$ cat config.mk
export PLATFORM = asap7
export DESIGN_NAME = rp_spi_slave
export DESIGN_NICKNAME = d
export VERILOG_FILES = /design/src/rtl/rp_spi_slave.sv
export SDC_FILE = /design/constraint.sdc
export NUM_CORES = 1
export LEC_CHECK = 0
export BUFFER_PORTS_ARGS = -buffer_cell BUFx4_ASAP7_75t_R
export CORE_ASPECT_RATIO = 1.2
export CORE_MARGIN = 3
export CORE_UTILIZATION = 40
export CORNER = TC
export DETAILED_ROUTE_END_ITERATION = 10
export GPL_TIMING_DRIVEN = 0
export PLACE_DENSITY = 0.58
export RECOVER_POWER = 25
export REMOVE_ABC_BUFFERS = 1
export SETUP_SLACK_MARGIN = 30.0
export SYNTH_ARGS = -nofsm -noshare
export SYNTH_HDL_FRONTEND = slang
export SYNTH_SLANG_ARGS = --single-unit
$ cat constraint.sdc
# times in ps, capacitances in fF
create_clock -name clk -period 790 [get_ports clk]
set_input_delay 79 -clock clk [delete_from_list [all_inputs] [get_ports clk]]
set_output_delay 79 -clock clk [all_outputs]
set_load 0.5 [all_outputs]
$ cat src/rtl/rp_spi_slave.sv
// SPI mode-0 target: oversamples cs/sclk/mosi in the clk domain, shifts a preloaded
// word out on miso and returns each completed received word as a one-cycle strobe.
module rp_spi_slave #(
    parameter int DW = 16
) (
    input  logic          clk,
    input  logic          rstn,
    input  logic          cs,
    input  logic          sclk,
    input  logic          mosi,
    output logic          miso,
    output logic          miso_oe,
    input  logic [DW-1:0] tx_data,
    input  logic          tx_wen,
    output logic          tx_ready,
    output logic          tx_underrun,
    output logic [DW-1:0] rx_data,
    output logic          rx_valid,
    output logic          busy
);

    localparam int CW = $clog2(DW);

    typedef enum logic {
        IDLE,
        SHIFT
    } state_t;

    state_t        state_q;
    logic          csMeta_q, csSync_q, csDly_q;
    logic          sclkMeta_q, sclkSync_q, sclkDly_q;
    logic          mosiMeta_q, mosiSync_q;
    logic [DW-1:0] txBuf_q;
    logic          txReady_q;
    logic          underrun_q;
    logic [DW-1:0] txs_q;
    logic [DW-1:0] rxs_q;
    logic [DW-1:0] rxData_q;
    logic          rxValid_q;
    logic [CW-1:0] bitCnt_q;
    logic          reload_q;

    logic          csFall, sclkRise, sclkFall;
    logic          doLoad_d;
    logic [DW-1:0] loadVal_d;
    logic [DW-1:0] rxsNext_d;

    always_ff @(posedge clk or negedge rstn) begin
        if (!rstn) begin
            csMeta_q   <= 1'b1;
            csSync_q   <= 1'b1;
            csDly_q    <= 1'b1;
            sclkMeta_q <= 1'b0;
            sclkSync_q <= 1'b0;
            sclkDly_q  <= 1'b0;
            mosiMeta_q <= 1'b0;
            mosiSync_q <= 1'b0;
        end else begin
            csMeta_q   <= cs;
            csSync_q   <= csMeta_q;
            csDly_q    <= csSync_q;
            sclkMeta_q <= sclk;
            sclkSync_q <= sclkMeta_q;
            sclkDly_q  <= sclkSync_q;
            mosiMeta_q <= mosi;
            mosiSync_q <= mosiMeta_q;
        end
    end

    assign csFall   = csDly_q & ~csSync_q;
    assign sclkRise = sclkSync_q & ~sclkDly_q;
    assign sclkFall = ~sclkSync_q & sclkDly_q;

    // A load fires on entry to SHIFT and on the sclk fall after a word completes;
    // an empty buffer loads zeros.
    always_comb begin
        doLoad_d  = ((state_q == IDLE) && csFall) ||
                    ((state_q == SHIFT) && !csSync_q && sclkFall && reload_q);
        loadVal_d = txReady_q ? '0 : txBuf_q;
        rxsNext_d = {rxs_q[DW-2:0], mosiSync_q};
    end

    // The load sees the buffer state from before any same-cycle write, so a write
    // coinciding with an underrun is kept for the following slot.
    always_ff @(posedge clk or negedge rstn) begin
        if (!rstn) begin
            txBuf_q    <= '0;
            txReady_q  <= 1'b1;
            underrun_q <= 1'b0;
        end else begin
            underrun_q <= doLoad_d & txReady_q;
            if (doLoad_d && !txReady_q) begin
                txReady_q <= 1'b1;
            end else if (tx_wen && txReady_q) begin
                txBuf_q   <= tx_data;
                txReady_q <= 1'b0;
            end
        end
    end

    always_ff @(posedge clk or negedge rstn) begin
        if (!rstn) begin
            state_q   <= IDLE;
            txs_q     <= '0;
            rxs_q     <= '0;
            rxData_q  <= '0;
            rxValid_q <= 1'b0;
            bitCnt_q  <= '0;
            reload_q  <= 1'b0;
        end else begin
            rxValid_q <= 1'b0;
            case (state_q)
                IDLE: begin
                    if (csFall) begin
                        state_q  <= SHIFT;
                        txs_q    <= loadVal_d;
                        bitCnt_q <= '0;
                        reload_q <= 1'b0;
                    end
                end
                SHIFT: begin
                    // Deselect beats a coincident sclk rise; partial words vanish.
                    if (csSync_q) begin
                        state_q  <= IDLE;
                        bitCnt_q <= '0;
                        rxs_q    <= '0;
                        reload_q <= 1'b0;
                    end else if (sclkRise) begin
                        rxs_q <= rxsNext_d;
                        if (bitCnt_q == CW'(DW - 1)) begin
                            rxData_q  <= rxsNext_d;
                            rxValid_q <= 1'b1;
                            bitCnt_q  <= '0;
                            reload_q  <= 1'b1;
                        end else begin
                            bitCnt_q <= bitCnt_q + 1'b1;
                        end
                    end else if (sclkFall) begin
                        if (reload_q) begin
                            txs_q    <= loadVal_d;
                            reload_q <= 1'b0;
                        end else begin
                            txs_q <= {txs_q[DW-2:0], 1'b0};
                        end
                    end
                end
                default: state_q <= IDLE;
            endcase
        end
    end

    assign miso        = ~csSync_q & txs_q[DW-1];
    assign miso_oe     = ~csSync_q;
    assign tx_ready    = txReady_q;
    assign tx_underrun = underrun_q;
    assign rx_data     = rxData_q;
    assign rx_valid    = rxValid_q;
    assign busy        = (state_q == SHIFT);

endmodule

# --- After elaboration in Yosys (flattened, before gate mapping) ---
# Index checks and enable logic that the tools add are counted.
classes:
  eq_ne: 8
  mux: 29
  addsub: 1
  n_reduce_logical: 17
  bitwise: 10
op_table:
  columns: ["op", "n"]
  rows:
  - ["$mux 16", 6]
  - ["$pmux 16 s2", 1]
  - ["$mux 15", 2]
  - ["$mux 4", 4]
  - ["$mux 1", 13]
  - ["$pmux 4 s2", 1]
  - ["$reduce_and 4->1", 2]
  - ["$logic_and 1x1->1", 6]
  - ["$ne 2x2->1 const B", 3]
  - ["$reduce_and 2->1", 3]
  - ["$and 1x1->1", 5]
  - ["$not 1->1", 5]
  - ["$add 4x1->4 const B", 1]
  - ["$eq 4x4->1 const B", 1]
  - ["$ne 4x1->1 const B", 1]
  - ["$ne 4x3->1 const B", 1]
  - ["$pmux 1 s2", 2]
  - ["$reduce_bool 2->1", 2]
  - ["$ne 3x1->1 const B", 1]
  - ["$reduce_and 3->1", 1]
  - ["$logic_not 1->1", 2]
  - ["$ne 2x1->1 const B", 1]
  - ["$logic_or 1x1->1", 1]
word_totals:
  input_bits: 22
  elab_cells: 83
  output_inout_bits: 22
  register_bits: 80

# --- Longest topological paths before layout ---
# Gate-level depths: netlist of run 1.
depth:
  word_depth: 8
  ltp_mapped: 6
  depth_no_buf: 4

# --- Worst setup path after synthesis of run 1 ---
# No wires, ideal clock.
synth_timing:
  kind: "register to register"
  start: "reg bitCnt_q[1]"
  end: "reg rxData_q[10], in the netlist rx_data[10]"
  required_ps: 764.6
  n_path_buf: 2
  arrival_time_ps: 237.0
  path_slack_ps: 527.6
  setup_ps: 25.4
  synth_period_minus_slack_ps: 262.4
  path_stages_with_launch: 7
  cell_sequence: "DFFASRHQNx1 OR3x1 OR5x1 BUFx6f BUFx6f OA21x2 AOI21x1"
synth_via:
  elab_chain_cells: 2
synth_lines:
  columns: ["item", "line_no", "text"]
  rows:
  - ["from (decl)", "40", "logic [CW-1:0] bitCnt_q;"]
  - ["from (signal assigned)", "136", "bitCnt_q <= bitCnt_q + 1'b1;"]
  - ["$eq 4x4->1", "130", "if (bitCnt_q == CW'(DW - 1)) begin"]
  - ["$reduce_and 4->1 (no source line)", null, null]
  - ["to (signal assigned)", "131", "rxData_q <= rxsNext_d;"]
  - ["to (decl)", "38", "logic [DW-1:0] rxData_q;"]
# Every way passes these cells.
# A chain may end at the register's enable or synchronous reset.

# --- Worst setup path in the final report of run 1 ---
layout_timing:
  start: "reg state_q, in the netlist busy"
  end: "out busy"
layout_rtl:
  columns: ["item", "line_no", "text"]
  rows:
  - ["from (decl)", "29", "state_t state_q;"]
  - ["from (signal assigned)", "103", "state_q <= IDLE;"]
  - ["from (signal assigned)", "115", "state_q <= SHIFT;"]
  - ["from (signal assigned)", "124", "state_q <= IDLE;"]
  - ["to (decl)", "19", "output logic busy"]
# No word-level cell between the ends.

==> results.json, run 1 <==
{
  "seqPwrFrac_pct": 48.4,
  "cts_buffer_depth": 2,
  "holdPathEnd": "csMeta_q",
  "max-slew-margin-rel_pct": -12.81,
  "placed_cell_area_um2": 63.15,
  "reg2regPathDepth": 4,
  "worstHoldPathType": "in2reg",
  "numPortBuffers": 43,
  "hold_violations": 0,
  "clk_pin_slew_ps": 24,
  "regToRegStartpoint": "busy",
  "finalNetCount": 471,
  "start_util_pct": 41.51,
  "combPwrFrac_pct": 21.7,
  "critPathCaptureType": "primary output",
  "grt-ovfl-total": 0,
  "critPathMaxStageDelay_ps": 161,
  "switching_power_uw": 73.95,
  "crit_type": "reg2out",
  "cts_buffers": 9,
  "synth_warnings": 1,
  "outcome": "finished with violations",
  "row_count": 46,
  "min_period_over_period_pct": 57.08,
  "rsz0062_at_grt": "no",
  "fin_crit_ps": 450.9,
  "drive_above_1_share_pct": 24.34,
  "seq_area_um2": 30.33,
  "clkSinkCount": 80,
  "worst_pin_slew_ps": 361.0,
  "r2r_setup_slack_ps": 342,
  "wirelength_um": 940,
  "place_congestion": 0.5061,
  "final-max-slew-violation-count": 81,
  "synth_cell_types": 26,
  "power.total_uw": 247.5,
  "grt_pass1_wl_um": 1563,
  "cts_setup_buffers": 0,
  "syn2layout_area_growth_pct": 18.05,
  "n_antenna_cell": 0,
  "ir_worst_vdd_v": 0.001234,
  "critPathArrivalTime_ps": 372,
  "die_w_um": 16.69,
  "detail_route.iter0.violations": 101,
  "finalSetupViolCount": 0,
  "switching_share_pct": 29.88,
  "grt_max_degree": 81,
  "synth_area_per_cell_um2": 0.1613,
  "cts_hold_buffers": 0,
  "synth-seq-cells": 80,
  "final_cell_mix": "80 x DFFASRHQNx1, 80 x TIEHIx1, 54 x INVx1",
  "fmax_mhz": 2218,
  "final_cell_area_um2": 64.75,
  "cp-startpoint": "busy",
  "die_h_um": 18.83,
  "setup_tns_ps": 0,
  "hold_path_startpoint": "cs",
  "antenna_left": 0,
  "crit_slowest_cell": "DFFASRHQNx1",
  "cts_resized": 0,
  "p_int_uw": 173.5,
  "crit_path_cell_trace": "INVx1 > BUFx4",
  "pin_count": 44,
  "multi_input_area_um2": 19.83,
  "first_global_vias": 3079,
  "root_buffer": "BUFx4",
  "startpoint_type": "flop",
  "mappedNetlistArea_um2": 54.85,
  "p_leak_nw": 41.88,
  "drt_first_pass_iters": 4,
  "hpwl_um": 655.8,
  "synth_cells": 340,
  "reg2reg_to": "txs_q[2]",
  "drv_cap": 0,
  "core-area_um2": 132.1,
  "die_area_um2": 314.2,
  "dr_total_vias": 3413,
  "viasPerCell": 6.274,
  "drt-wirelength-per-cell_um": 1.728,
  "power_frac_clock_pct": 29.9,
  "drc": 0,
  "critPathRequiredTime_ps": 711,
  "nFillCells": 705,
  "fin_skew_ps": 3.973,
  "gr-usage-all-layers_pct": 3.697,
  "holdWs_ps": 21.62,
  "worstSkewPairLatency_ps": 64,
  "violations": "slew limit",
  "powerDensity_mw_per_mm2": 3822,
  "critical_path.max_fanout": 30,
  "holdPathStages": 1,
  "ys_seq_area_share_pct": 55.29,
  "cts_tree": "done",
  "cts_max_level": 3
}
==> per-layer routing <==
metal  GRT usage [%]  vias up  wire, um
M1                 -     1309         -
M2             8.624     1938       375
M3             6.249      144       423
M4             2.152       22       113
M5             1.231        0        28
M6                 0        0         0
M7                 0        -         0
==> cell type report <==
class                      instances  area share, %
sequential                        80          46.84
multi-input combinational        180          30.62
timing repair buffer              43          6.733
tie                               80          5.404
tap                               92          4.143
inverter                          55          3.738
clock buffer                      12          2.274
clock inverter                     2         0.2477
==> cell families after synthesis <==
family / count (synthesis) / share of synthesized area, %
AND/OR/NAND/NOR: 53 / 8.852
flip-flops: 80 / 55.29
other: 1 / 0.07974
buffers and inverters: 79 / 8.480
AO/OA/AOI/OAI: 127 / 27.30
==> metrics by stage <==
stage | util [%] | instances | setup WS, ps
floorplan | - | 395 | 409.9
detailed placement | 47.79 | 530 | 340.6
CTS | 49.03 | 544 | 333.7
global placement | 47.79 | 530 | 340.1
global route | 49.01 | 544 | 310.0
finish | 49.01 | 544 | 339.1
==> synthesized netlist by cell type <==
cell type / count / area [um^2]
OR5x1: 1 / 0.1166
OR4x2: 1 / 0.1166
NOR2x1: 2 / 0.1750
OR3x1: 18 / 1.575
OAI21x1: 2 / 0.2333
AO221x1: 16 / 2.333
BUFx12f: 1 / 0.2624
NAND2x1: 13 / 1.137
DFFASRHQNx1: 80 / 30.33
BUFx3: 5 / 0.4374
OR2x2: 1 / 0.08748
BUFx6f: 3 / 0.4374
AO22x1: 8 / 1.050
OA21x2: 43 / 4.389
AOI21x1: 19 / 2.216
BUFx2: 15 / 1.094
NOR2x2: 1 / 0.1458
OR4x1: 1 / 0.1021
TIEHIx1: 1 / 0.04374
AND2x2: 4 / 0.3499
AO21x1: 16 / 1.400
OR5x2: 2 / 0.2624
OAI22x1: 23 / 3.353
INVx1: 54 / 2.362
INVx2: 1 / 0.05832
AND3x1: 9 / 0.7873
==> how the worst max path moves through the flow <==
stage / end / slack [ps] / cells after the start
floorplan: tx_underrun / 410 / 4
global placement: tx_underrun / 340 / 4
detailed placement: tx_underrun / 341 / 4
CTS: busy / 334 / 2
global route: busy / 310 / 2
finish: busy / 339 / 2
==> worst max-delay path: cells and delay by family, from the launching register on <==
family	cells	cell delay, ps
buf+inv	2	141
flops	1	161
==> power groups by stage <==
stage          Combinational (mW)  Clock [mW]  Sequential, mW
5_1_grt                    0.0575      0.0794           0.121
2_1_floorplan              0.0439           0           0.121
3_3_place_gp               0.0537           0           0.122
4_1_cts                    0.0542      0.0759           0.120
3_5_place_dp               0.0542           0           0.122
6_report                   0.0538      0.0740           0.120
==> state kept, by name, summed over array words and instances, names as in the netlist <==
register / count
bitCnt_q: 4
busy: 1
csDly_q: 1
csMeta_q: 1
csSync_q: 1
mosiMeta_q: 1
mosiSync_q: 1
reload_q: 1
rx_data: 16
rx_valid: 1
rxs_q: 15
sclkDly_q: 1
sclkMeta_q: 1
sclkSync_q: 1
txBuf_q: 16
tx_ready: 1
tx_underrun: 1
txs_q: 16
No activity file was read; power rests on OpenSTA's default activity.
==> inputs of run 2 (changes only) <==
--- a/config.mk
+++ b/config.mk
@@ -12,7 +12,7 @@
 export CORNER = TC
 export DETAILED_ROUTE_END_ITERATION = 10
 export GPL_TIMING_DRIVEN = 0
-export PLACE_DENSITY = 0.58
+export PLACE_DENSITY = 0.6
 export RECOVER_POWER = 25
 export REMOVE_ABC_BUFFERS = 1
 export SETUP_SLACK_MARGIN = 30.0
==> constraint.sdc (replaced) <==
# times in ps, capacitances in fF
create_clock -name clk -period 410 [get_ports clk]
set_input_delay 41 -clock clk [delete_from_list [all_inputs] [get_ports clk]]
set_output_delay 41 -clock clk [all_outputs]
set_load 0.5 [all_outputs]
==> run 2 against run 1 <==
The run still ends with slew limit unresolved. Worst setup slack lost 280 ps. Via count grew 1.8%. Hold slack lost 18 ps. Sequential power grew 91%. Clock power grew 110%. Critical endpoint is now tx_ready. Die area is the same. Global-route usage grew 0.076 points. Wire length grew 4.4%. Final cell count grew 2.8%. Sequential cell count is the same. First-iteration DRC count grew 8.9%. Power grew 99%.
==> results.json, run 2 (synthesized netlist as in run 1, its figures left out) <==
{
  "critPathArrivalTime_ps": 308,
  "startpoint_type": "flop",
  "syn2layout_area_growth_pct": 20.57,
  "crit_path_cell_trace": "INVx1 > BUFx4",
  "holdPathStages": 2,
  "critPathCaptureType": "primary output",
  "start_util_pct": 41.51,
  "seqPwrFrac_pct": 46.5,
  "die_h_um": 18.83,
  "rsz0062_at_grt": "no",
  "fmax_mhz": 2868,
  "place_congestion": 0.5001,
  "power_frac_clock_pct": 31.5,
  "worstHoldPathType": "in2reg",
  "final_cell_area_um2": 66.13,
  "violations": "slew limit",
  "gr-usage-all-layers_pct": 3.773,
  "reg2regPathDepth": 4,
  "max-slew-margin-rel_pct": -13.23,
  "combPwrFrac_pct": 22.1,
  "r2r_setup_slack_ps": 66,
  "cp.depth": 2,
  "viasPerCell": 6.213,
  "cts_buffers": 9,
  "wirelength_um": 981,
  "highest_layer": "M5",
  "crit_slowest_cell": "INVx1",
  "ir_worst_vdd_v": 0.002638,
  "n_antenna_cell": 0,
  "cts_buffer_depth": 2,
  "row_count": 46,
  "outcome": "finished with violations",
  "hold_violations": 0,
  "die_w_um": 16.69,
  "root_buffer": "BUFx4",
  "finalNetCount": 484,
  "core-area_um2": 132.1,
  "drt-wirelength-per-cell_um": 1.755,
  "powerDensity_mw_per_mm2": 7450,
  "cts_max_level": 3,
  "critPathRequiredTime_ps": 369,
  "finalSetupViolCount": 0,
  "final_cell_mix": "80 x DFFASRHQNx1, 80 x TIEHIx1, 53 x INVx1",
  "worst_slack_ps": 61.36,
  "wl_m3_um": 447,
  "timing.critical_path.buf_inv": 2,
  "worst_pin_slew_ps": 362.3,
  "switching_share_pct": 30.54,
  "clkSinkCount": 80,
  "fin_crit_ps": 348.6,
  "clk_pin_slew_ps": 25,
  "p_leak_nw": 43.58,
  "first_global_vias": 3126,
  "switching_power_uw": 150.5,
  "hpwl_um": 663.3,
  "drv_cap": 0,
  "setup_tns_ps": 0,
  "drive_above_1_share_pct": 27.62,
  "p_int_uw": 342.2,
  "grt-ovfl-total": 0,
  "detail_route.iter0.violations": 110,
  "placed_cell_area_um2": 63.15,
  "grt_max_degree": 81,
  "wl_m2_um": 397,
  "pin_count": 44,
  "final_util_pct": 50.06,
  "grt_pass1_wl_um": 1591,
  "antenna_left": 0,
  "die_area_um2": 314.2,
  "worstSkewPairLatency_ps": 64,
  "wl_m4_um": 106,
  "drt_first_pass_iters": 4,
  "critPathMaxStageDelay_ps": 95,
  "critical_path.top_delay_family": "buffers and inverters",
  "critical_path.max_fanout": 20,
  "crit_type": "reg2out",
  "place_ws_ps": -36.97,
  "min_period_over_period_pct": 85.03,
  "dr_total_vias": 3473,
  "cts_tree": "done",
  "numPortBuffers": 43,
  "final-max-slew-violation-count": 81,
  "drc": 0,
  "fin_skew_ps": 4.670,
  "power.total_uw": 492.7
}
run 2: path summary, 6_finish.rpt:
check / from / endpoint
worst max register to register: csSync_q / reload_q
worst max-delay path: tx_ready / tx_ready
worst min-delay path: tx_data[11] / txBuf_q[11]
worst min register to register: csMeta_q / csSync_q
min in group asynchronous: rstn / mosiMeta_q
max in group asynchronous: rstn / tx_ready
run 2: layout make-up:
class,instances,area [um^2]
Clock buffer,13,1.575
Clock inverter,3,0.2624
Fill cell,707,65.99
Inverter,55,2.435
Multi-Input combinational cell,180,19.92
Sequential cell,80,30.33
Tap cell,92,2.683
Tie cell,80,3.499
Timing Repair Buffer,56,5.438
run 2: routing by layer:
metal,global-route usage [%],vias up
M7,0,-
M6,0,0
M5,1.244,0
M4,2.152,26
M3,6.525,152
M2,8.676,1958
M1,-,1337
run 2: per-stage QoR:
stage               std cells  hold WS, ps
floorplan                 395        14.33
global placement          530        47.10
detailed placement        530        47.90
CTS                       553        2.205
global route              559      0.02356
finish                    559        3.399
run 2: repair_timing:
action,4_1_cts,5_1_grt
pin swaps,0,0
setup buffers,1,4
gates resized for setup,2,2
hold endpoints to repair,3,2
hold buffers,6,2
setup endpoints to repair,37,29
run 2: power groups by stage:
stage | clock network, mW | logic (mW) | registers, mW
6_report | 0.155 | 0.109 | 0.229
5_1_grt | 0.165 | 0.116 | 0.231
4_1_cts | 0.157 | 0.107 | 0.230
3_5_place_dp | 0 | 0.104 | 0.236
3_3_place_gp | 0 | 0.103 | 0.236
2_1_floorplan | 0 | 0.0845 | 0.233
==> inputs of run 3 (changes only) <==
--- a/config.mk
+++ b/config.mk
@@ -8,11 +8,11 @@
 export BUFFER_PORTS_ARGS = -buffer_cell BUFx4_ASAP7_75t_R
 export CORE_ASPECT_RATIO = 1.2
 export CORE_MARGIN = 3
-export CORE_UTILIZATION = 40
+export CORE_UTILIZATION = 53
 export CORNER = TC
 export DETAILED_ROUTE_END_ITERATION = 10
 export GPL_TIMING_DRIVEN = 0
-export PLACE_DENSITY = 0.6
+export PLACE_DENSITY = 0.75
 export RECOVER_POWER = 25
 export REMOVE_ABC_BUFFERS = 1
 export SETUP_SLACK_MARGIN = 30.0
==> run 3 against run 2 <==
The flow still finishes with violations (slew limit). Highest routed layer unchanged. Clock skew shrank 0.82 ps. Clock-buffer cell count unchanged. Largest cell class unchanged. Critical path depth rose by 2.
==> results.json, run 3 (synthesized netlist as in run 1, its figures left out) <==
{
  "ir_worst_vdd_v": 0.002777,
  "critPathCaptureType": "flop",
  "rsz0062_at_grt": "no",
  "antenna_left": 0,
  "drive_above_1_share_pct": 27.93,
  "seq_area_um2": 30.33,
  "wirelength_um": 948,
  "hold_violations": 0,
  "nFillCells": 542,
  "p_leak_nw": 43.85,
  "fin_crit_ps": 347.3,
  "grt_pass1_wl_um": 1565,
  "start_util_pct": 55.00,
  "gr-usage-all-layers_pct": 4.456,
  "drc": 0,
  "die_h_um": 17.14,
  "worst_pin_slew_ps": 358.1,
  "syn2layout_area_growth_pct": 20.28,
  "core-area_um2": 99.73,
  "clk_pin_slew_ps": 25,
  "outcome": "finished with violations",
  "fmax_mhz": 2879,
  "place_congestion": 0.5251,
  "root_buffer": "BUFx4",
  "viasPerCell": 6.373,
  "critical_path.max_fanout": 22,
  "max-slew-margin-rel_pct": -11.89,
  "cts_max_level": 3,
  "powerDensity_mw_per_mm2": 7470,
  "startpoint_type": "flop",
  "worstHoldPathType": "in2reg",
  "finalNetCount": 486,
  "drt_first_pass_iters": 3,
  "dp_cells": 518,
  "die_area_um2": 262.0,
  "crit_path_cell_trace": "INVx2 > OR5x2 > NOR2x2 > AO21x1",
  "drv_cap": 0,
  "cts_tree": "done",
  "critical_path.top_delay_family": "simple AND/OR/NAND/NOR gates",
  "worst_slack_ps": 62.67,
  "cts_buffers": 9,
  "grt_max_degree": 81,
  "cts_buffer_depth": 2,
  "numPortBuffers": 43,
  "pin_count": 44,
  "crit_slowest_cell": "OR5x2",
  "final_cell_mix": "80 x DFFASRHQNx1, 80 x TIEHIx1, 53 x INVx1",
  "final_cells": 549,
  "final-max-slew-violation-count": 81,
  "detail_route.iter0.violations": 101,
  "multi_input_area_um2": 19.92,
  "n_antenna_cell": 0,
  "row_count": 40,
  "worstSkewPairLatency_ps": 64,
  "finalSetupViolCount": 0,
  "dr_total_vias": 3499,
  "timing.critical_path.buf_inv": 1,
  "placed_cell_area_um2": 62.80,
  "critPathRequiredTime_ps": 457,
  "drt-wirelength-per-cell_um": 1.727,
  "place_ws_ps": -38.85,
  "hpwl_um": 656.3,
  "clkSinkCount": 80,
  "crit_type": "reg2reg",
  "grt-ovfl-total": 0,
  "critPathArrivalTime_ps": 394,
  "critPathMaxStageDelay_ps": 96,
  "fin_skew_ps": 3.848,
  "violations": "slew limit",
  "min_period_over_period_pct": 84.72,
  "first_global_vias": 3188,
  "die_w_um": 15.29,
  "final_cell_area_um2": 65.97
}
run 3: cell types whose count changed in the layout (fill, tap and decap cells not counted):
cell | previous run | this run
INVx5 | 1 | 0
BUFx3 | 4 | 6
INVx4 | 1 | 2
BUFx8 | 1 | 0
BUFx10 | 2 | 3
run 3: cell type report:
type                    count  area share [%]
flip-flops and latches     80           45.97
multi-input cells         180           30.19
repair buffers             58           8.508
tie cells                  80           5.304
inverters                  55           3.691
well taps                  80           3.536
clock buffers              13           2.431
clock inverters             3          0.3757
run 3: path summary, 6_finish.rpt:
| path | start | to | slack (ps) | cells past startpoint |
|---|---|---|---|---|
| min in group asynchronous | rstn | rx_data[1] | 45 | 1 |
| hold / removal | tx_data[8] | txBuf_q[8] | 4 | 2 |
| max in group asynchronous | rstn | csDly_q | 220 | 1 |
| setup / recovery | csSync_q | reload_q | 63 | 4 |
| setup reg to reg | csSync_q | reload_q | 63 | 4 |
| hold reg to reg | sclkMeta_q | sclkSync_q | 44 | 1 |
run 3: power breakdown:
group          internal (mW)  total (mW)  leakage, nW  switching [mW]
registers              0.212       0.229         13.0          0.0171
logic                 0.0571       0.110         28.5          0.0527
clock network         0.0756       0.154         2.34          0.0787
run 3: layer usage:
layer | global-route usage, % | part of all wire [%] | vias up | wire [um]
M2 | 10.01 | 38 | 1956 | 357
M5 | 1.269 | 2.2 | 0 | 21
M6 | 0 | 0 | 0 | 0
M7 | 0 | 0 | - | 0
M4 | 2.541 | 12 | 23 | 117
M1 | - | - | 1341 | -
M3 | 8.125 | 48 | 179 | 451
run 3: worst register-to-register path: cells and delay by family, from the launching register on:
family	cells	stage delay, ps
AND/OR/NAND/NOR	2	165
flip-flops	1	83
buffers and inverters	1	48
AO/OA/AOI/OAI	1	34
run 3: what timing repair did:
action                                  4_1_cts  5_1_grt
hold endpoints to repair                      3        2
hold buffers                                  6        2
gates resized for setup                       2        2
setup buffers                                 1        6
endpoints found under the setup margin       37       27
gates cloned                                  0        0
run 3: per-stage QoR:
step	power [mW]	hold slack [ps]	setup TNS [ps]	utilization (%)
6_report	0.4928	4.385	0	66.16
3_3_place_gp	0.3384	46.79	-573.9	62.97
4_1_cts	0.4927	3.412	0	65.44
2_1_floorplan	0.3180	14.33	0	-
5_1_grt	0.5111	0.5559	0	66.16
3_5_place_dp	0.3401	47.69	-625.9	62.97
